The PDK used here is ASAP7 with modified .lib files: the timing, capacitance and power values were changed, while the .lef, .gds and wire RC files are unchanged. All results below are for the modified .lib, and differ from what the original PDK gives.

`src/rtl/seq_det_pkg.sv`:
```
// rtl/seq_det_pkg.sv - shared types and defaults for the parametrised sequence detector
package seq_det_pkg;

    typedef enum logic {
        S_FILL  = 1'b0,
        S_ARMED = 1'b1
    } det_state_t;

    localparam int         DEF_PAT_LEN = 4;
    localparam logic [3:0] DEF_PATTERN = 4'b1011;
    localparam int         DEF_CNT_W   = 8;

endpackage

```
`src/rtl/sat_counter.sv`:
```
// rtl/sat_counter.sv - saturating up-counter with synchronous clear
module sat_counter #(
    parameter int W = 8
) (
    input  logic         clk,
    input  logic         rst,
    input  logic         inc,
    input  logic         clr,
    output logic [W-1:0] count
);

    // clear beats increment; increments stop at all-ones
    always_ff @(posedge clk or negedge rst) begin
        if (!rst) begin
            count <= '0;
        end else if (clr) begin
            count <= '0;
        end else if (inc && (count != {W{1'b1}})) begin
            count <= count + 1'b1;
        end
    end

endmodule

```
`src/rtl/seq_det_param.sv`:
```
// rtl/seq_det_param.sv - Moore serial pattern detector with loadable pattern and match counter
module seq_det_param
    import seq_det_pkg::*;
#(
    parameter int                 PAT_LEN = DEF_PAT_LEN,
    parameter logic [PAT_LEN-1:0] PATTERN = PAT_LEN'(DEF_PATTERN),
    parameter bit                 OVERLAP = 1'b1,
    parameter int                 CNT_W   = DEF_CNT_W
) (
    input  logic               clk,
    input  logic               rst,
    input  logic               en,
    input  logic               q_in,
    input  logic               pat_load,
    input  logic [PAT_LEN-1:0] pat_in,
    input  logic               clr_cnt,
    output logic               q,
    output logic [CNT_W-1:0]   match_cnt,
    output logic               armed
);

    localparam int             FW   = $clog2(PAT_LEN + 1);
    localparam logic [FW-1:0]  FULL = FW'(PAT_LEN);

    logic [PAT_LEN-1:0] hist;
    logic [PAT_LEN-1:0] pat;
    logic [FW-1:0]      fill;
    det_state_t         state;

    logic [PAT_LEN-1:0] hist_nxt;
    logic [FW-1:0]      fill_nxt;
    logic               hit;

    // a match is judged on the history as it will be after this sample
    always_comb begin
        hist_nxt = {hist[PAT_LEN-2:0], q_in};
        fill_nxt = (fill == FULL) ? FULL : fill + 1'b1;
        hit      = en && !pat_load && (hist_nxt == pat) && (fill_nxt == FULL);
    end

    // history, fill level, pattern register, state and match pulse
    always_ff @(posedge clk or negedge rst) begin
        if (!rst) begin
            hist  <= '0;
            fill  <= '0;
            pat   <= PATTERN;
            state <= S_FILL;
            q     <= 1'b0;
        end else if (pat_load) begin
            // a new pattern invalidates whatever history was collected
            pat   <= pat_in;
            hist  <= '0;
            fill  <= '0;
            state <= S_FILL;
            q     <= 1'b0;
        end else if (en) begin
            q <= hit;
            if (hit && !OVERLAP) begin
                hist  <= '0;
                fill  <= '0;
                state <= S_FILL;
            end else begin
                hist  <= hist_nxt;
                fill  <= fill_nxt;
                state <= (fill_nxt == FULL) ? S_ARMED : S_FILL;
            end
        end else begin
            q <= 1'b0;
        end
    end

    assign armed = (state == S_ARMED);

    sat_counter #(
        .W(CNT_W)
    ) u_cnt (
        .clk  (clk),
        .rst  (rst),
        .inc  (hit),
        .clr  (clr_cnt),
        .count(match_cnt)
    );

endmodule

```
`config.mk`:
```
export PLATFORM = asap7
export DESIGN_NAME = seq_det_param
export DESIGN_NICKNAME = d
export VERILOG_FILES = /design/src/rtl/seq_det_pkg.sv /design/src/rtl/sat_counter.sv /design/src/rtl/seq_det_param.sv
export SDC_FILE = /design/constraint.sdc
export NUM_CORES = 1
export LEC_CHECK = 0
export BC_NLDM_LIB_FILES = /design/modified/asap7sc7p5t_AO_RVT_FF_nldm_211120.lib /design/modified/asap7sc7p5t_INVBUF_RVT_FF_nldm_220122.lib /design/modified/asap7sc7p5t_OA_RVT_FF_nldm_211120.lib /design/modified/asap7sc7p5t_SIMPLE_RVT_FF_nldm_211120.lib /design/modified/asap7sc7p5t_SEQ_RVT_FF_nldm_220123.lib
export BUFFER_PORTS_ARGS = -buffer_cell BUFx2_ASAP7_75t_R
export CAP_MARGIN = 40
export CELL_PAD_IN_SITES_DETAIL_PLACEMENT = 2
export CELL_PAD_IN_SITES_GLOBAL_PLACEMENT = 2
export CORE_ASPECT_RATIO = 1.5
export CORE_MARGIN = 1.2
export CORE_UTILIZATION = 39
export CORNER = BC
export CTS_BUF_LIST = BUFx4_ASAP7_75t_R BUFx8_ASAP7_75t_R
export CTS_CLUSTER_SIZE = 40
export DETAILED_ROUTE_END_ITERATION = 16
export PLACE_DENSITY_LB_ADDON = 0.1
export REMOVE_ABC_BUFFERS = 1
export SLEW_MARGIN = 30
export SYNTH_ARGS = -nofsm -noshare
export SYNTH_HDL_FRONTEND = slang
export SYNTH_SLANG_ARGS = --single-unit
```
`constraint.sdc`:
```
# times in ps, capacitances in fF
create_clock -name clk -period 180 [get_ports clk]
set_input_delay 18 -clock clk [delete_from_list [all_inputs] [get_ports clk]]
set_output_delay 18 -clock clk [all_outputs]
set_load 0.5 [all_outputs]
```
`asap7_excerpts/config.mk`:
```
# Excerpt of asap7/config.mk
# The design's config.mk overrides what is set with ?=.
export DONT_USE_CELLS          = *x1p*_ASAP7* *xp*_ASAP7*
export DONT_USE_CELLS          += SDF* ICG*
export PLACE_DENSITY ?= 0.60
export MIN_ROUTING_LAYER       ?= M2
export MIN_CLK_ROUTING_LAYER   ?= M4
export MAX_ROUTING_LAYER       ?= M7
```
`asap7_excerpts/tech.lef`:
```
# Excerpt of asap7/lef/asap7_tech_1x_201209.lef
LAYER M2
  TYPE ROUTING ;
  DIRECTION HORIZONTAL ;
  WIDTH 0.018 ;
  PITCH 0.045 0.036 ;
END M2
LAYER M3
  TYPE ROUTING ;
  DIRECTION VERTICAL ;
  PITCH 0.036 ;
  WIDTH 0.018 ;
END M3
LAYER M4
  TYPE ROUTING ;
  DIRECTION HORIZONTAL ;
  PITCH 0.048 ;
  WIDTH 0.024 ;
END M4
LAYER M5
  TYPE ROUTING ;
  DIRECTION VERTICAL ;
  PITCH 0.048 ;
  WIDTH 0.024 ;
END M5
LAYER M6
  TYPE ROUTING ;
  DIRECTION HORIZONTAL ;
  PITCH 0.064 ;
  WIDTH 0.032 ;
END M6
LAYER M7
  TYPE ROUTING ;
  DIRECTION VERTICAL ;
  PITCH 0.064 ;
  WIDTH 0.032 ;
  TYPE ROUTING ;
  DIRECTION VERTICAL ;
END M7
# Excerpt of asap7/lef/asap7sc7p5t_28_R_1x_220121a.lef
SITE asap7sc7p5t
  CLASS CORE ;
  SIZE 0.054 BY 0.270 ;
END asap7sc7p5t
```
`asap7_excerpts/setRC.tcl`:
```
# Excerpt of asap7/setRC.tcl
# kohm/um and fF/um, for estimates until the routed wires are extracted.
set_layer_rc -layer M2 -resistance 4.62311E-02 -capacitance 1.84542E-01
set_layer_rc -layer M3 -resistance 3.63251E-02 -capacitance 1.53955E-01
set_layer_rc -layer M4 -resistance 2.03083E-02 -capacitance 1.89434E-01
set_layer_rc -layer M5 -resistance 1.93005E-02 -capacitance 1.71593E-01
set_layer_rc -layer M6 -resistance 1.18619E-02 -capacitance 1.76146E-01
set_layer_rc -layer M7 -resistance 1.25311E-02 -capacitance 1.47030E-01
set_wire_rc -signal -resistance 3.23151E-02 -capacitance 1.73323E-01
set_wire_rc -clock -resistance 5.13971E-02 -capacitance 1.44549E-01
```
`asap7_excerpts/modified/cells.lib`:
```
/* modified .lib (not the original values) */
/* An excerpt, not the whole library; the values are the modified ones that the flow read. Cells:
   for some kinds of gate, the type with the most instances after synthesis of the first run. Some
   cells of the worst setup path after synthesis of the first run are included. Some of that path's
   arcs have their delay table, with only the index points near the path's slews and loads. Where
   several tables fit an arc's edges, the slowest sets its delay; tables that set no delay on this
   path are left out. Further tables are examples, with their first few index points only. All files
   have the units and conditions of the first. Other cells, attributes and tables are omitted. */
/* /design/modified/asap7sc7p5t_AO_RVT_FF_nldm_211120.lib (modified) */
library (asap7sc7p5t_AO_RVT_FF_nldm_211120) {
  delay_model : table_lookup;
  capacitive_load_unit (1,ff);
  leakage_power_unit : "1pW";
  time_unit : "1ps";
  voltage_unit : "1V";
  nom_voltage : 0.77;
  lu_table_template (delay_template_7x7_x1) {
    variable_1 : input_net_transition;
    variable_2 : total_output_net_capacitance;
  }
  power_lut_template (power_template_7x7_x1) {
    variable_1 : input_transition_time;
    variable_2 : total_output_net_capacitance;
  }
  cell (AO21x1_ASAP7_75t_R) {
    area : 0.08748;
    leakage_power () {
      value : 119.742;
    }
    pin (Y) {
      direction : output;
      function : "(A1 * A2) + (B)";
      timing () {
        related_pin : "A1";
        timing_sense : positive_unate;
        timing_type : combinational;
        cell_rise (delay_template_7x7_x1) {
          index_1 ("5, 10, 20");
          index_2 ("0.72, 1.44, 2.88");
          values ( \
            "10.5827, 12.535, 16.0319", \
            "11.3363, 13.2917, 16.7839", \
            "12.5839, 14.5751, 18.1045" \
          );
        }
      }
      internal_power () {
        related_pin : "B";
        when : "(!A1 * !A2)";
        rise_power (power_template_7x7_x1) {
          index_1 ("5, 10");
          index_2 ("0.72, 1.44");
          values ( \
            "0.0934222, 0.0978173", \
            "0.0889365, 0.092553" \
          );
        }
      }
    }
    pin (A1) {
      direction : input;
      capacitance : 0.589008;
      rise_capacitance : 0.589008;
      fall_capacitance : 0.581017;
    }
    pin (A2) {
      direction : input;
      capacitance : 0.602464;
      rise_capacitance : 0.602464;
      fall_capacitance : 0.602301;
    }
    pin (B) {
      direction : input;
      capacitance : 0.60274;
      rise_capacitance : 0.595477;
      fall_capacitance : 0.60274;
    }
  }
}
/* /design/modified/asap7sc7p5t_INVBUF_RVT_FF_nldm_220122.lib (modified) */
library (asap7sc7p5t_INVBUF_RVT_FF_nldm_211120) {
  lu_table_template (delay_template_7x7_x1) {
    variable_1 : input_net_transition;
    variable_2 : total_output_net_capacitance;
  }
  cell (BUFx12f_ASAP7_75t_R) {
    area : 0.26244;
    leakage_power () {
      value : 563.609;
    }
    pin (Y) {
      direction : output;
      function : "A";
      timing () {
        related_pin : "A";
        timing_sense : positive_unate;
        timing_type : combinational;
        cell_fall (delay_template_7x7_x1) {
          index_1 ("10, 20, 40, 80");
          index_2 ("5.76, 11.52");
          values ( \
            "14.2704, 16.0711", \
            "17.3706, 19.1852", \
            "21.861, 23.7686", \
            "28.1877, 30.205" \
          );
        }
      }
    }
    pin (A) {
      direction : input;
      capacitance : 3.01803;
      rise_capacitance : 3.01803;
      fall_capacitance : 3.01242;
    }
  }
  cell (INVx1_ASAP7_75t_R) {
    area : 0.04374;
    leakage_power () {
      value : 42.4011;
    }
    pin (Y) {
      direction : output;
      function : "!A";
      timing () {
        related_pin : "A";
        timing_sense : negative_unate;
        timing_type : combinational;
        cell_rise (delay_template_7x7_x1) {
          index_1 ("5, 10, 20");
          index_2 ("0.72, 1.44");
          values ( \
            "4.32437, 5.96865", \
            "5.55498, 7.36882", \
            "7.29653, 9.70586" \
          );
        }
      }
    }
    pin (A) {
      direction : input;
      capacitance : 0.594833;
      rise_capacitance : 0.5948;
      fall_capacitance : 0.594833;
    }
  }
}
/* /design/modified/asap7sc7p5t_OA_RVT_FF_nldm_211120.lib (modified) */
library (asap7sc7p5t_OA_RVT_FF_nldm_211120) {
  lu_table_template (delay_template_7x7_x1) {
    variable_1 : input_net_transition;
    variable_2 : total_output_net_capacitance;
  }
  cell (OA211x2_ASAP7_75t_R) {
    area : 0.11664;
    leakage_power () {
      value : 160.41;
    }
    pin (Y) {
      direction : output;
      function : "(A1 * B * C) + (A2 * B * C)";
      timing () {
        related_pin : "C";
        timing_sense : positive_unate;
        timing_type : combinational;
        when : "(A1 * A2 * B)";
        cell_fall (delay_template_7x7_x1) {
          index_1 ("5, 10");
          index_2 ("2.88, 5.76, 11.52");
          values ( \
            "27.9447, 32.2361, 39.4281", \
            "29.3771, 33.6804, 40.8595" \
          );
        }
      }
    }
    pin (A1) {
      direction : input;
      capacitance : 0.665634;
      rise_capacitance : 0.660066;
      fall_capacitance : 0.665634;
    }
    pin (A2) {
      direction : input;
      capacitance : 0.701615;
      rise_capacitance : 0.701182;
      fall_capacitance : 0.701615;
    }
    pin (B) {
      direction : input;
      capacitance : 0.537531;
      rise_capacitance : 0.537531;
      fall_capacitance : 0.529258;
    }
    pin (C) {
      direction : input;
      capacitance : 0.550131;
      rise_capacitance : 0.550131;
      fall_capacitance : 0.540145;
    }
  }
}
/* /design/modified/asap7sc7p5t_SIMPLE_RVT_FF_nldm_211120.lib (modified) */
library (asap7sc7p5t_SIMPLE_RVT_FF_nldm_250407) {
  lu_table_template (delay_template_7x7) {
    variable_1 : input_net_transition;
    variable_2 : total_output_net_capacitance;
  }
  power_lut_template (power_template_7x7) {
    variable_1 : input_transition_time;
    variable_2 : total_output_net_capacitance;
  }
  cell (AND3x1_ASAP7_75t_R) {
    area : 0.08748;
    cell_leakage_power : 94.789;
    leakage_power () {
      value : 94.789;
    }
    pin (Y) {
      direction : output;
      function : "(A * B * C)";
      internal_power () {
        related_pin : "C";
        rise_power (power_template_7x7) {
          index_1 ("5, 10");
          index_2 ("0.72, 1.44");
          values ( \
            "0.380231, 0.390557", \
            "0.369019, 0.379234" \
          );
        }
      }
    }
    pin (A) {
      direction : input;
      capacitance : 0.692521;
      rise_capacitance : 0.691567;
      fall_capacitance : 0.692521;
    }
    pin (B) {
      direction : input;
      capacitance : 0.649194;
      rise_capacitance : 0.649194;
      fall_capacitance : 0.637353;
    }
    pin (C) {
      direction : input;
      capacitance : 0.684142;
      rise_capacitance : 0.684142;
      fall_capacitance : 0.671487;
    }
  }
  cell (AND4x1_ASAP7_75t_R) {
    area : 0.10206;
    pin (Y) {
      direction : output;
      function : "(A * B * C * D)";
      timing () {
        related_pin : "B";
        timing_sense : positive_unate;
        timing_type : combinational;
        cell_fall (delay_template_7x7) {
          index_1 ("5, 10, 20");
          index_2 ("0.72, 1.44, 2.88");
          values ( \
            "7.03219, 8.26509, 10.5063", \
            "8.10355, 9.33811, 11.5878", \
            "9.8455, 11.113, 13.3858" \
          );
        }
      }
    }
    pin (A) {
      direction : input;
      capacitance : 0.697045;
      rise_capacitance : 0.695771;
      fall_capacitance : 0.697045;
    }
    pin (B) {
      direction : input;
      capacitance : 0.650691;
      rise_capacitance : 0.650691;
      fall_capacitance : 0.639515;
    }
    pin (C) {
      direction : input;
      capacitance : 0.648838;
      rise_capacitance : 0.648838;
      fall_capacitance : 0.63667;
    }
    pin (D) {
      direction : input;
      capacitance : 0.667859;
      rise_capacitance : 0.667859;
      fall_capacitance : 0.654919;
    }
  }
  cell (NAND2x1_ASAP7_75t_R) {
    area : 0.08748;
    cell_leakage_power : 88.3576;
    leakage_power () {
      value : 88.3576;
    }
    pin (Y) {
      direction : output;
      function : "(!A) + (!B)";
    }
    pin (A) {
      direction : input;
      capacitance : 0.917133;
      rise_capacitance : 0.917133;
      fall_capacitance : 0.888513;
    }
    pin (B) {
      direction : input;
      capacitance : 0.918467;
      rise_capacitance : 0.917099;
      fall_capacitance : 0.918467;
    }
  }
  cell (NAND3x2_ASAP7_75t_R) {
    area : 0.2916;
    pin (Y) {
      direction : output;
      function : "(!A) + (!B) + (!C)";
      timing () {
        related_pin : "B";
        timing_sense : negative_unate;
        timing_type : combinational;
        cell_rise (delay_template_7x7) {
          index_1 ("5, 10");
          index_2 ("1.44, 2.88");
          values ( \
            "9.18788, 11.216", \
            "10.6932, 12.7255" \
          );
        }
      }
    }
    pin (A) {
      direction : input;
      capacitance : 2.45743;
      rise_capacitance : 2.44882;
      fall_capacitance : 2.45743;
    }
    pin (B) {
      direction : input;
      capacitance : 2.3978;
      rise_capacitance : 2.3978;
      fall_capacitance : 2.32149;
    }
    pin (C) {
      direction : input;
      capacitance : 2.22471;
      rise_capacitance : 2.22471;
      fall_capacitance : 2.14203;
    }
  }
  cell (NOR2x1_ASAP7_75t_R) {
    area : 0.08748;
    cell_leakage_power : 76.6077;
    leakage_power () {
      value : 76.6077;
    }
    pin (Y) {
      direction : output;
      function : "(!A * !B)";
      timing () {
        related_pin : "A";
        timing_sense : negative_unate;
        timing_type : combinational;
        cell_rise (delay_template_7x7) {
          index_1 ("5, 10, 20");
          index_2 ("0.72, 1.44, 2.88");
          values ( \
            "6.79579, 8.68784, 12.3885", \
            "8.01646, 9.9689, 13.688", \
            "9.58907, 11.9169, 16.0495" \
          );
        }
      }
    }
    pin (A) {
      direction : input;
      capacitance : 1.05676;
      rise_capacitance : 1.02117;
      fall_capacitance : 1.05676;
    }
    pin (B) {
      direction : input;
      capacitance : 1.07106;
      rise_capacitance : 1.07106;
      fall_capacitance : 1.06916;
    }
  }
  cell (OR3x1_ASAP7_75t_R) {
    area : 0.08748;
    cell_leakage_power : 61.1576;
    leakage_power () {
      value : 61.1576;
    }
    pin (Y) {
      direction : output;
      function : "(A) + (B) + (C)";
      timing () {
        related_pin : "A";
        timing_sense : positive_unate;
        timing_type : combinational;
        cell_rise (delay_template_7x7) {
          index_1 ("5, 10");
          index_2 ("0.72, 1.44, 2.88");
          values ( \
            "7.88857, 9.53222, 12.613", \
            "8.99984, 10.6456, 13.7323" \
          );
        }
      }
    }
    pin (A) {
      direction : input;
      capacitance : 0.601399;
      rise_capacitance : 0.601399;
      fall_capacitance : 0.60027;
    }
    pin (B) {
      direction : input;
      capacitance : 0.564132;
      rise_capacitance : 0.553343;
      fall_capacitance : 0.564132;
    }
    pin (C) {
      direction : input;
      capacitance : 0.594567;
      rise_capacitance : 0.58251;
      fall_capacitance : 0.594567;
    }
  }
  cell (TIEHIx1_ASAP7_75t_R) {
    area : 0.04374;
    cell_leakage_power : 0.934034;
    leakage_power () {
      value : 0.934034;
    }
    pin (H) {
      direction : output;
      function : "1";
    }
  }
  cell (XNOR2x2_ASAP7_75t_R) {
    area : 0.16038;
    cell_leakage_power : 126.579;
    leakage_power () {
      value : 126.579;
    }
    pin (Y) {
      direction : output;
      function : "(A * B) + (!A * !B)";
      timing () {
        related_pin : "B";
        timing_sense : negative_unate;
        timing_type : combinational;
        when : "!A";
        cell_fall (delay_template_7x7) {
          index_1 ("20, 40");
          index_2 ("1.44, 2.88");
          values ( \
            "19.3693, 21.1829", \
            "21.2193, 23.0163" \
          );
        }
      }
    }
    pin (A) {
      direction : input;
      capacitance : 1.34198;
      rise_capacitance : 1.33403;
      fall_capacitance : 1.34198;
    }
    pin (B) {
      direction : input;
      capacitance : 1.25778;
      rise_capacitance : 1.25778;
      fall_capacitance : 1.13859;
    }
  }
}
/* /design/modified/asap7sc7p5t_SEQ_RVT_FF_nldm_220123.lib (modified) */
library (asap7sc7p5t_SEQ_RVT_FF_nldm_220123) {
  lu_table_template (delay_template_7x7) {
    variable_1 : input_net_transition;
    variable_2 : total_output_net_capacitance;
  }
  power_lut_template (passive_power_template_7x1) {
    variable_1 : input_transition_time;
  }
  cell (DFFASRHQNx1_ASAP7_75t_R) {
    area : 0.37908;
    leakage_power () {
      value : 167.79;
    }
    pin (QN) {
      direction : output;
      function : "IQN";
      timing () {
        related_pin : "CLK";
        timing_sense : non_unate;
        timing_type : rising_edge;
        cell_rise (delay_template_7x7) {
          index_1 ("5, 10");
          index_2 ("2.88, 5.76");
          values ( \
            "32.8768, 39.7482", \
            "33.9617, 40.8317" \
          );
        }
      }
    }
    pin (CLK) {
      direction : input;
      capacitance : 0.568562;
      rise_capacitance : 0.568562;
      fall_capacitance : 0.568343;
      internal_power () {
        when : "(!D * !RESETN * !SETN * !QN)";
        rise_power (passive_power_template_7x1) {
          index_1 ("5, 10, 20");
          values ( \
            "0.377985, 0.372516, 0.367218" \
          );
        }
      }
    }
    pin (D) {
      direction : input;
      capacitance : 0.704475;
      rise_capacitance : 0.704475;
      fall_capacitance : 0.701177;
    }
    pin (RESETN) {
      direction : input;
      capacitance : 0.907287;
      rise_capacitance : 0.907287;
      fall_capacitance : 0.904342;
    }
    pin (SETN) {
      direction : input;
      capacitance : 1.31584;
      rise_capacitance : 1.31318;
      fall_capacitance : 1.31584;
    }
    ff (IQN,IQNN) {
      clear : "!SETN";
      clocked_on : "CLK";
      next_state : "!D";
      preset : "!RESETN";
    }
  }
}
```
Results with the modified .lib:
# --- Word-level counts from Yosys, hierarchy flattened ---
# Index checks and enable logic that the tools add are counted.
word_totals:
  ff_bits: 20
  latch_bits: 0
  ram_bits: 0
  romBits: 0
  in_bits: 10
  out_inout_bits: 10
  word_cells: 31
  n_memories: 0
op_classes:
  addsub: 2
  mul: 0
  div_mod_pow: 0
  n_lt_le_gt_ge: 0
  eq_ne: 4
  shifts: 0
  mux: 12
  bitwise_logic: 0
  n_reduce_logical: 7
ops:
  columns: ["op", "n"]
  rows:
  - ["$mux W8", 2]
  - ["$mux W3", 5]
  - ["$add A8 B1 Y8 const B", 1]
  - ["$ne A8 B8 Y1 const B", 1]
  - ["$eq A3 B3 Y1 const B", 2]
  - ["$mux W1", 5]
  - ["$eq A4 B4 Y1", 1]
  - ["$logic_and A1 B1 Y1", 4]
  - ["$reduce_bool A2 Y1", 2]
  - ["$add A3 B1 Y3 const B", 1]
  - ["$logic_not A1 Y1", 1]

# --- Logic depth before layout (Yosys ltp) ---
# Gate-level depths: netlist of the first run.
logic_depth:
  depth_word: 7
  ltp_mapped: 7
  mapped_depth_nobuf: 5

# --- By module ---
# From an unflattened synthesis of the first run, not the netlist that was laid out.
unflattened:
  cells_unflattened: 100
  area_unflattened_um2: 15.090
by_module_without_submodules:
  columns: ["mod", "n_inst", "cells_per_inst", "area_per_inst_um2", "seq_area_each_um2"]
  rows:
  - ["seq_det_param", 1, 54, 8.515, 4.549]
  - ["sat_counter", 1, 46, 6.576, 3.033]

# --- Worst setup path before layout of the first run ---
# OpenSTA, ideal clock, no wires.
synth_path:
  path_kind: "register to register"
  start: "register hist[0]"
  end: "register u_cnt.count[3]"
  setup_time_ps: 10.3
  arrival_time_ps: 132.7
  required_ps: 169.7
  setup_slack_ps: 36.9
  stages_incl_launch_ff: 7
  path_buffers: 1
  synth_period_minus_slack_ps: 143.1
  path_cell_list: "DFFASRHQNx1 > XNOR2x2 > AND4x1 > OA211x2 > BUFx12f > NAND3x2 > AND3x2"
synth_between:
  elab_chain_len: 5
synth_rtl:
  columns: ["element", "line", "text"]
  rows:
  - ["start, declared", "seq_det_param.sv:25", "logic [PAT_LEN-1:0] hist;"]
  - ["start signal, assigned", "seq_det_param.sv:63", "hist <= hist_nxt;"]
  - ["$eq A4 B4 Y1", "seq_det_param.sv:38", "hit = en && !pat_load && (hist_nxt == pat) && (fill_nxt == FULL);"]
  - ["$logic_and A1 B1 Y1 (2 in a row)", "seq_det_param.sv:38", null]
  - ["$logic_and A1 B1 Y1", "sat_counter.sv:18", "end else if (inc && (count != {W{1'b1}})) begin"]
  - ["$reduce_bool A2 Y1 (no source line)", null, null]
  - ["end signal, assigned", "sat_counter.sv:19", "count <= count + 1'b1;"]
  - ["end, declared", "sat_counter.sv:9", "output logic [W-1:0] count"]
# Every way passes these cells.
# A chain may end at the register's enable or synchronous reset.

# --- Final worst setup path of the first run ---
# Ends and elaborated chain as after synthesis.

# --- The excerpt's cells in the synthesized netlist of the first run ---
synth_cell_usage:
  columns: ["lib_cell", "n", "area_um2"]
  rows:
  - ["DFFASRHQNx1", 20, 7.582]
  - ["INVx1", 17, 0.744]
  - ["AO21x1", 12, 1.050]
  - ["AND3x1", 10, 0.875]
  - ["NOR2x1", 10, 0.875]
  - ["NAND2x1", 7, 0.612]
  - ["OA211x2", 6, 0.700]
  - ["XNOR2x2", 4, 0.642]
  - ["OR3x1", 3, 0.262]
  - ["NAND3x2", 1, 0.292]
  - ["BUFx12f", 1, 0.262]
  - ["AND4x1", 1, 0.102]
  - ["TIEHIx1", 1, 0.044]
  - ["types not in the excerpt (10)", 15, 1.764]
  - ["all cells", 108, 15.805]

# --- Worst setup path after synthesis of the first run, arc by arc ---
# OpenSTA, ideal clock, no wires.
synth_path_start:
  path_kind: "register to register"
  launch_clk_at_ps: 0.0
synth_arcs:
  columns: ["lib_cell", "pins", "edges", "in_slew_ps", "fanout", "output_load_fF", "arc_delay_ps"]
  rows:
  - ["DFFASRHQNx1", "CLK -> QN", "rise -> rise", 0.0, 3, 3.09, 32.3]
  - ["XNOR2x2", "B -> Y", "rise -> fall", 20.3, 1, 0.64, 18.4]
  - ["AND4x1", "B -> Y", "fall -> fall", 4.6, 1, 0.54, 6.6]
  - ["OA211x2", "C -> Y", "fall -> fall", 3.6, 6, 6.03, 32.2]
  - ["BUFx12f", "A -> Y", "fall -> fall", 20.9, 10, 9.50, 18.7]
  - ["NAND3x2", "B -> Y", "fall -> rise", 9.0, 2, 1.68, 10.7]
  - ["AND3x2", "B -> Y", "rise -> rise", 17.8, 1, 0.70, 13.8]
synth_capture:
  arrival_time_ps: 132.7
  required_ps: 169.7
  setup_slack_ps: 36.9

Results with the modified .lib:
==> results.toml, run 1 <==
[status]
status = "finished clean"

[timing]
tightest_slew_ps = 81.9
max_freq_ghz = 6.61
drv_slew = 0
setup_tns_ps = 0
skew_ps = 3.44
rsz0062_at_grt = "false"
relSlewSlack_pct = 74.4
min_period_over_period_pct = 84.0
finalSetupViolations = 0
min_period_ps = 151
hold_viol = 0

[critical_path]
critPathSlowestCell = "OA211x2"
regToRegStartpoint = "hist[0]"
path_cells = "XNOR2x2, AND4x1, OA211x2, NAND3x2, AND3x2"
crit_path_end_kind = "flip-flop"
startpoint_type = "flip-flop"
critPathLaunch = "hist[0]"
timing.rr.end = "u_cnt.count[3]"
slowest_delay_ps = 41
cp-endpoint = "u_cnt.count[3]"
r2r_cells = 5
rrSetupSlack_ps = 29
cp_max_fo = 15
critPathRequiredTime_ps = 211
crit_type = "reg2reg"
worstPathArrival_ps = 182

[clock_network]
htreeDepth = 1
cts_tree = "done"
clk_pin_slew_ps = 20
cts-root-buf = "BUFx4"
clockBufferDepth = 2
clock_latency_ps = 42
cts-hold-fix-buffers = 6
cts_made_buffers = 3
clock-sinks = 20
postCtsSetupRepairBufs = 0
postCtsResizedCells = 0

[yosys]
ys_warn_count = 1
synth_area_leaders = "DFFASRHQNx1, AO21x1, AND3x1"
yosysTopAreaCell = "DFFASRHQNx1"
syn_inst = 108
syn_area_per_cell_sq_um = 0.146
netlist_area_sq_um = 15.8
synth-seq-area-share_pct = 48.0
synth-seq-cells = 20
synth_cell_types = 23
synth_top_area_share_pct = 48.0

[final_layout]
final_util_pct = 51.7
drive_gt1_share_pct = 31.8
area_growth_pct = 26.8
n_antenna_cell = 0
nets = 165
multi_input_area_sq_um = 6.91
fill_cells = 301
area.sequential_sq_um = 7.58

[route]
drt-wirelength-per-cell_um = 1.59
firstDrtPassIters = 2
drc = 0
vias = 1113
wl_um = 333
ant_nets = 0
drtIter0Drc = 17
detail_route.vias_per_cell = 5.30

[placed_design]
portBuffers = 19
place.gp.congestion = 0.462
dpl.hpwl_um = 270

[grt]
grt-ovfl-total = 0
grt_pass1_wl_um = 555
grt_pass1_vias = 1171
grt_max_degree = 21
grt_use_total_pct = 5.66

[min_path]
hold_path_class = "in2reg"

[pwr]
power_density_nw_per_um2 = 14600
power.leakage_nw = 10.6
ir_drop_mv = 5.79

[floorplan]
coreArea_sq_um = 38.8
start_util_pct = 40.8
die_area_sq_um = 77.5
num_io_pins = 20
fp-row-count = 28
die_x_um = 7.60
die_h_um = 10.2

[job]
cap_viol_max_count = 0
-- worst max-delay path, delay by kind of cell (launching register included) --
| family | cells | cell delay [ps] |
|---|---|---|
| AOI/OAI and AO/OA | 1 | 41 |
| xor gates and xnor gates | 1 | 19 |
| DFF | 1 | 37 |
| and+or+nand+nor | 3 | 41 |
-- kinds of logic after synthesis --
family | count (synthesis) | synth area share [%]
AO/OA/AOI/OAI | 24 | 15.1
XOR/XNOR | 5 | 5.07
buffers and inverters | 20 | 8.03
flip-flops | 20 | 48.0
other | 1 | 0.277
AND/OR/NAND/NOR | 38 | 23.5
-- flip-flops by register name, indices dropped and copies added (netlist names) --
signal and flops:
armed 1, fill 3, q 1, pat 4, hist 3, u_cnt.count 8
-- cell usage after synthesis --
master and n:
AOI21x1 2, XOR2x2 1, AND3x2 1, INVx6 1
OR3x1 3, NAND2x1 7, INVx1 17, OA21x2 4
AND4x1 1, AO21x1 12, NOR3x1 1, DFFASRHQNx1 20
AND2x2 1, AND3x1 10, XNOR2x2 4, OR4x1 2
NOR2x1 10, TIEHIx1 1, AND2x4 1, OA211x2 6
BUFx12f 1, NAND3x2 1, BUFx6f 1
-- worst min path at each step --
stage                         end  startpoint  slack, ps  cells past startpoint
after floorplan            pat[0]         rst       -0.3                      0
after global placement     pat[0]   pat_in[0]         33                      2
after detailed placement   pat[2]   pat_in[2]         33                      2
after CTS                 hist[0]        q_in          1                      2
after global routing      hist[0]        q_in        0.7                      2
final                     hist[0]        q_in        0.9                      2
-- per-layer routing --
| layer | global-route usage [%] | wire length [um] | vias to the layer above |
|---|---|---|---|
| M1 | - | - | 425 |
| M7 | 0 | 0 | - |
| M3 | 14.1 | 196 | 49 |
| M5 | 1.54 | 7 | 0 |
| M4 | 1.49 | 19 | 8 |
| M2 | 9.81 | 110 | 631 |
| M6 | 0 | 0 | 0 |
-- cell usage in the layout, fill, tap and decap left out, drive strengths merged --
cell type | Yosys | routed
OA21 | 4 | 4
NAND2 | 7 | 7
AO21 | 12 | 12
OR4 | 2 | 2
OA211 | 6 | 6
DFFASRHQN | 20 | 20
NOR2 | 10 | 10
AOI21 | 2 | 2
XOR2 | 1 | 1
XNOR2 | 4 | 4
NAND3 | 1 | 1
AND2 | 2 | 2
AND4 | 1 | 1
NOR3 | 1 | 1
BUF | 2 | 28
TIEHI | 1 | 20
OR3 | 3 | 3
INV | 18 | 19
AND3 | 11 | 11
-- layout make-up --
| type | count | share of cell area, % |
|---|---|---|
| flip-flops and latches | 20 | 37.8 |
| inverters | 18 | 4.29 |
| well taps | 56 | 8.15 |
| clock inverters | 1 | 0.291 |
| repair buffers | 25 | 9.09 |
| tie cells | 20 | 4.36 |
| multi-input cells | 67 | 34.5 |
| clock buffers | 3 | 1.53 |
-- report_power, final --
| part | internal, mW | switching [mW] |
|---|---|---|
| sequential | 0.125 | 0.00654 |
| combinational | 0.0259 | 0.0240 |
| clock | 0.0530 | 0.0582 |
| total | 0.204 | 0.0887 |
-- metrics by stage --
stage	setup slack (ps)	std cells	area, sq um	hold WS (ps)	total power, mW
6_report	28.7	210	20.0	0.853	0.293
5_1_grt	24.0	210	20.0	0.664	0.302
4_1_cts	30.6	210	20.0	1.32	0.293
3_5_place_dp	29.1	200	19.2	33.5	0.181
3_3_place_gp	32.6	200	19.2	33.4	0.180
2_1_floorplan	40.9	125	16.2	-0.312	0.166
No activity file was read; power rests on OpenSTA's default activity.
==> run 2: changes to the inputs <==
--- a/config.mk
+++ b/config.mk
@@ -5,6 +5,7 @@
 export SDC_FILE = /design/constraint.sdc
 export NUM_CORES = 1
 export LEC_CHECK = 0
+export ABC_AREA = 1
 export BC_NLDM_LIB_FILES = /design/modified/asap7sc7p5t_AO_RVT_FF_nldm_211120.lib /design/modified/asap7sc7p5t_INVBUF_RVT_FF_nldm_220122.lib /design/modified/asap7sc7p5t_OA_RVT_FF_nldm_211120.lib /design/modified/asap7sc7p5t_SIMPLE_RVT_FF_nldm_211120.lib /design/modified/asap7sc7p5t_SEQ_RVT_FF_nldm_220123.lib
 export BUFFER_PORTS_ARGS = -buffer_cell BUFx2_ASAP7_75t_R
 export CAP_MARGIN = 40
@@ -12,7 +13,7 @@
 export CELL_PAD_IN_SITES_GLOBAL_PLACEMENT = 2
 export CORE_ASPECT_RATIO = 1.5
 export CORE_MARGIN = 1.2
-export CORE_UTILIZATION = 39
+export CORE_UTILIZATION = 35
 export CORNER = BC
 export CTS_BUF_LIST = BUFx4_ASAP7_75t_R BUFx8_ASAP7_75t_R
 export CTS_CLUSTER_SIZE = 40
==> constraint.sdc (replaced) <==
# times in ps, capacitances in fF
create_clock -name clk -period 130 [get_ports clk]
set_input_delay 13 -clock clk [delete_from_list [all_inputs] [get_ports clk]]
set_output_delay 13 -clock clk [all_outputs]
set_load 0.5 [all_outputs]
Results with the modified .lib:
==> run 2 against run 1 <==
  * Wire length is 22% higher
  * Register-to-register slack worse by 26 ps
  * Via count is 15% higher
  * Final cell count is 24% higher
  * Combinational power grew to 2.7 times the previous value
  * Worst setup slack got worse by 26 ps
  * Largest cell class is now multi-input gates
==> results.toml, run 2 <==
[yosys]
syn_inst = 123
synth_cell_types = 24
synth_area_leaders = "DFFASRHQNx1, AOI21x1, INVx1"
netlist_area_sq_um = 17.6
synth_top_cells_by_count = "INVx1, DFFASRHQNx1, AOI21x1"
yosysTopAreaCell = "DFFASRHQNx1"
synth-seq-cells = 20
synth_top_area_share_pct = 43.0
ys_warn_count = 1
syn_area_per_cell_sq_um = 0.143
ys.flop_type = "DFFASRHQNx1"
synth-seq-area-share_pct = 43.0
synth.most_common_cell = "INVx1"
async_flop_share_pct = 100

[critical_path]
regToRegStartpoint = "fill[2]"
crit_type = "reg2reg"
path_cells = "AOI21x1, INVx1, AND3x4, AND3x4, BUFx3, NAND3x1, AND3x1"
critPathRequiredTime_ps = 163
timing.rr.end = "u_cnt.count[0]"
worst-path-buf-inv = 2
r2r_cells = 7
slowest_delay_ps = 39
crit_family = "simple AND/OR/NAND/NOR gates"
cp_max_fo = 4
worstPathArrival_ps = 161
worst-path-stages = 7
critPathSlowestCell = "DFFASRHQNx1"
startpoint_type = "flip-flop"
crit_path_end_kind = "flip-flop"
rrSetupSlack_ps = 3
cp_common_cell = "AND3x4"

[floorplan]
die_area_sq_um = 90.9
start_util_pct = 36.8
fp-row-count = 31
num_io_pins = 20
coreArea_sq_um = 47.9
die_x_um = 8.19
die_h_um = 11.1

[clock_network]
clockBufferDepth = 2
clock-sinks = 20
clock_latency_ps = 41
cts-root-buf = "BUFx4"
htreeDepth = 1
cts_made_buffers = 3
clk_pin_slew_ps = 20
cts_tree = "done"

[route]
m2_length_um = 138
drt-wirelength-per-cell_um = 1.55
wl_m4_um = 14
wl_um = 405
detail_route.vias_per_cell = 4.92
firstDrtPassIters = 2
vias = 1284
drtIter0Drc = 1
drc = 0
ant_nets = 0
wl_m3_um = 242

[final_layout]
multi_input_area_sq_um = 8.43
final_common_cell = "BUFx2"
n_antenna_cell = 0
area.sequential_sq_um = 7.58
top_register = "u_cnt.count"
largest_reg_flops = 8
fill_cells = 360
area_growth_pct = 39.8
mostFrequentLayoutCells = "BUFx2, BUFx3, DFFASRHQNx1, TIEHIx1, INVx1"
drive_gt1_share_pct = 45.2
nets = 210
reg.largest.list = "u_cnt.count: 8 flops, pat: 4 flops"
fin_cells = 261

[pwr]
power.leakage_nw = 15.0
ir_drop_mv = 8.01
power_density_nw_per_um2 = 20000

[placed_design]
portBuffers = 19
place.gp.congestion = 0.457
dp.cells = 233
dpl.hpwl_um = 306

[timing]
skew_ps = 2.30
drv_slew = 0
min_period_ps = 127
finalSetupViolations = 0
max_freq_ghz = 7.86
relSlewSlack_pct = 79.1
setup_tns_ps = 0
whs_ps = 2.05
tightest_slew_ps = 66.8
hold_viol = 0
rsz0062_at_grt = "true"
min_period_over_period_pct = 97.9

[min_path]
hold_depth = 3
min_from = "pat_load"
whs_endpoint = "fill[1]"
hold_path_class = "in2reg"

[grt]
grt_pass1_vias = 1360
grt_max_degree = 17
grt_pass1_wl_um = 659
grt-ovfl-total = 0
grt_use_total_pct = 5.74

[job]
cap_viol_max_count = 0

[status]
status = "finished clean"
==> run 2: cell count changes after synthesis, moves of 4 or more <==
cell,change
AND2x2,+7
AO21x1,-4
AOI21x1,+10
INVx1,+5
OA211x2,-5
XOR2x2,+5
==> run 2: cell families (layout without fill, tap and decap cells) <==
group | Yosys count | count (layout) | synth area share, %
simple gates | 42 | 42 | 23.7
buf+inv | 26 | 83 | 9.02
compound gates | 24 | 24 | 15.0
flops | 20 | 20 | 43.0
xor+xnor | 10 | 10 | 9.10
other cells | 1 | 20 | 0.248
==> run 2: how the worst max path moves through the flow <==
stage | slack, ps | endpoint | startpoint
after floorplan | 0.7 | u_cnt.count[5] | u_cnt.count[1]
after global placement | 2 | u_cnt.count[6] | fill[0]
after detailed placement | -2 | u_cnt.count[6] | fill[0]
after CTS | 0.8 | match_cnt[1] | u_cnt.count[1]
after global routing | -2 | u_cnt.count[3] | fill[2]
final | 3 | u_cnt.count[0] | fill[2]
==> run 2: layer usage <==
metal  vias to the layer above  part of all wire [%]  global-route usage, %
M1                         519                     -                      -
M2                         720                    34                   10.6
M3                          32                    60                   14.1
M4                          13                   3.5                   1.04
M5                           0                   2.2                   1.56
M6                           0                     0                      0
M7                           -                     0                      0
==> run 2: cell type report <==
class                   instances  area share, %
clock inverters                 1          0.237
inverters                      22           4.08
flip-flops and latches         20           30.8
multi-input cells              76           34.2
clock buffers                   3           1.24
tie cells                      20           3.55
well taps                      62           7.34
repair buffers                 57           18.6
==> run 2: metrics by stage <==
step	total power [mW]	utilization [%]	cell area, sq um	setup WS, ps
after floorplan	0.270	-	17.8	0.699
after global placement	0.314	46.6	22.3	1.94
after detailed placement	0.316	46.6	22.3	-2.43
after CTS	0.488	50.4	24.1	0.825
after global routing	0.509	51.4	24.6	-2.04
final	0.492	51.4	24.6	2.71
==> run 2: report_power, final <==
part | internal (mW) | total [mW] | leakage, nW | switching, mW
registers | 0.188 | 0.200 | 1.89 | 0.0115
clock network | 0.0735 | 0.158 | 0.289 | 0.0846
logic | 0.0768 | 0.134 | 12.8 | 0.0575
total | 0.339 | 0.492 | 15.0 | 0.154
==> run 2: repair_timing <==
action / 4_1_cts / 5_1_grt
pin swaps: 3 / 3
hold buffers: 13 / 0
gates resized for setup: 0 / 4
endpoints found under the hold margin: 27 / 0
setup buffers: 6 / 5
setup endpoints to repair: 5 / 10
==> run 2: tightest hold or removal path, stage by stage <==
cell and delay (ps):
BUFx2 12, BUFx3 18, AOI221x1 9
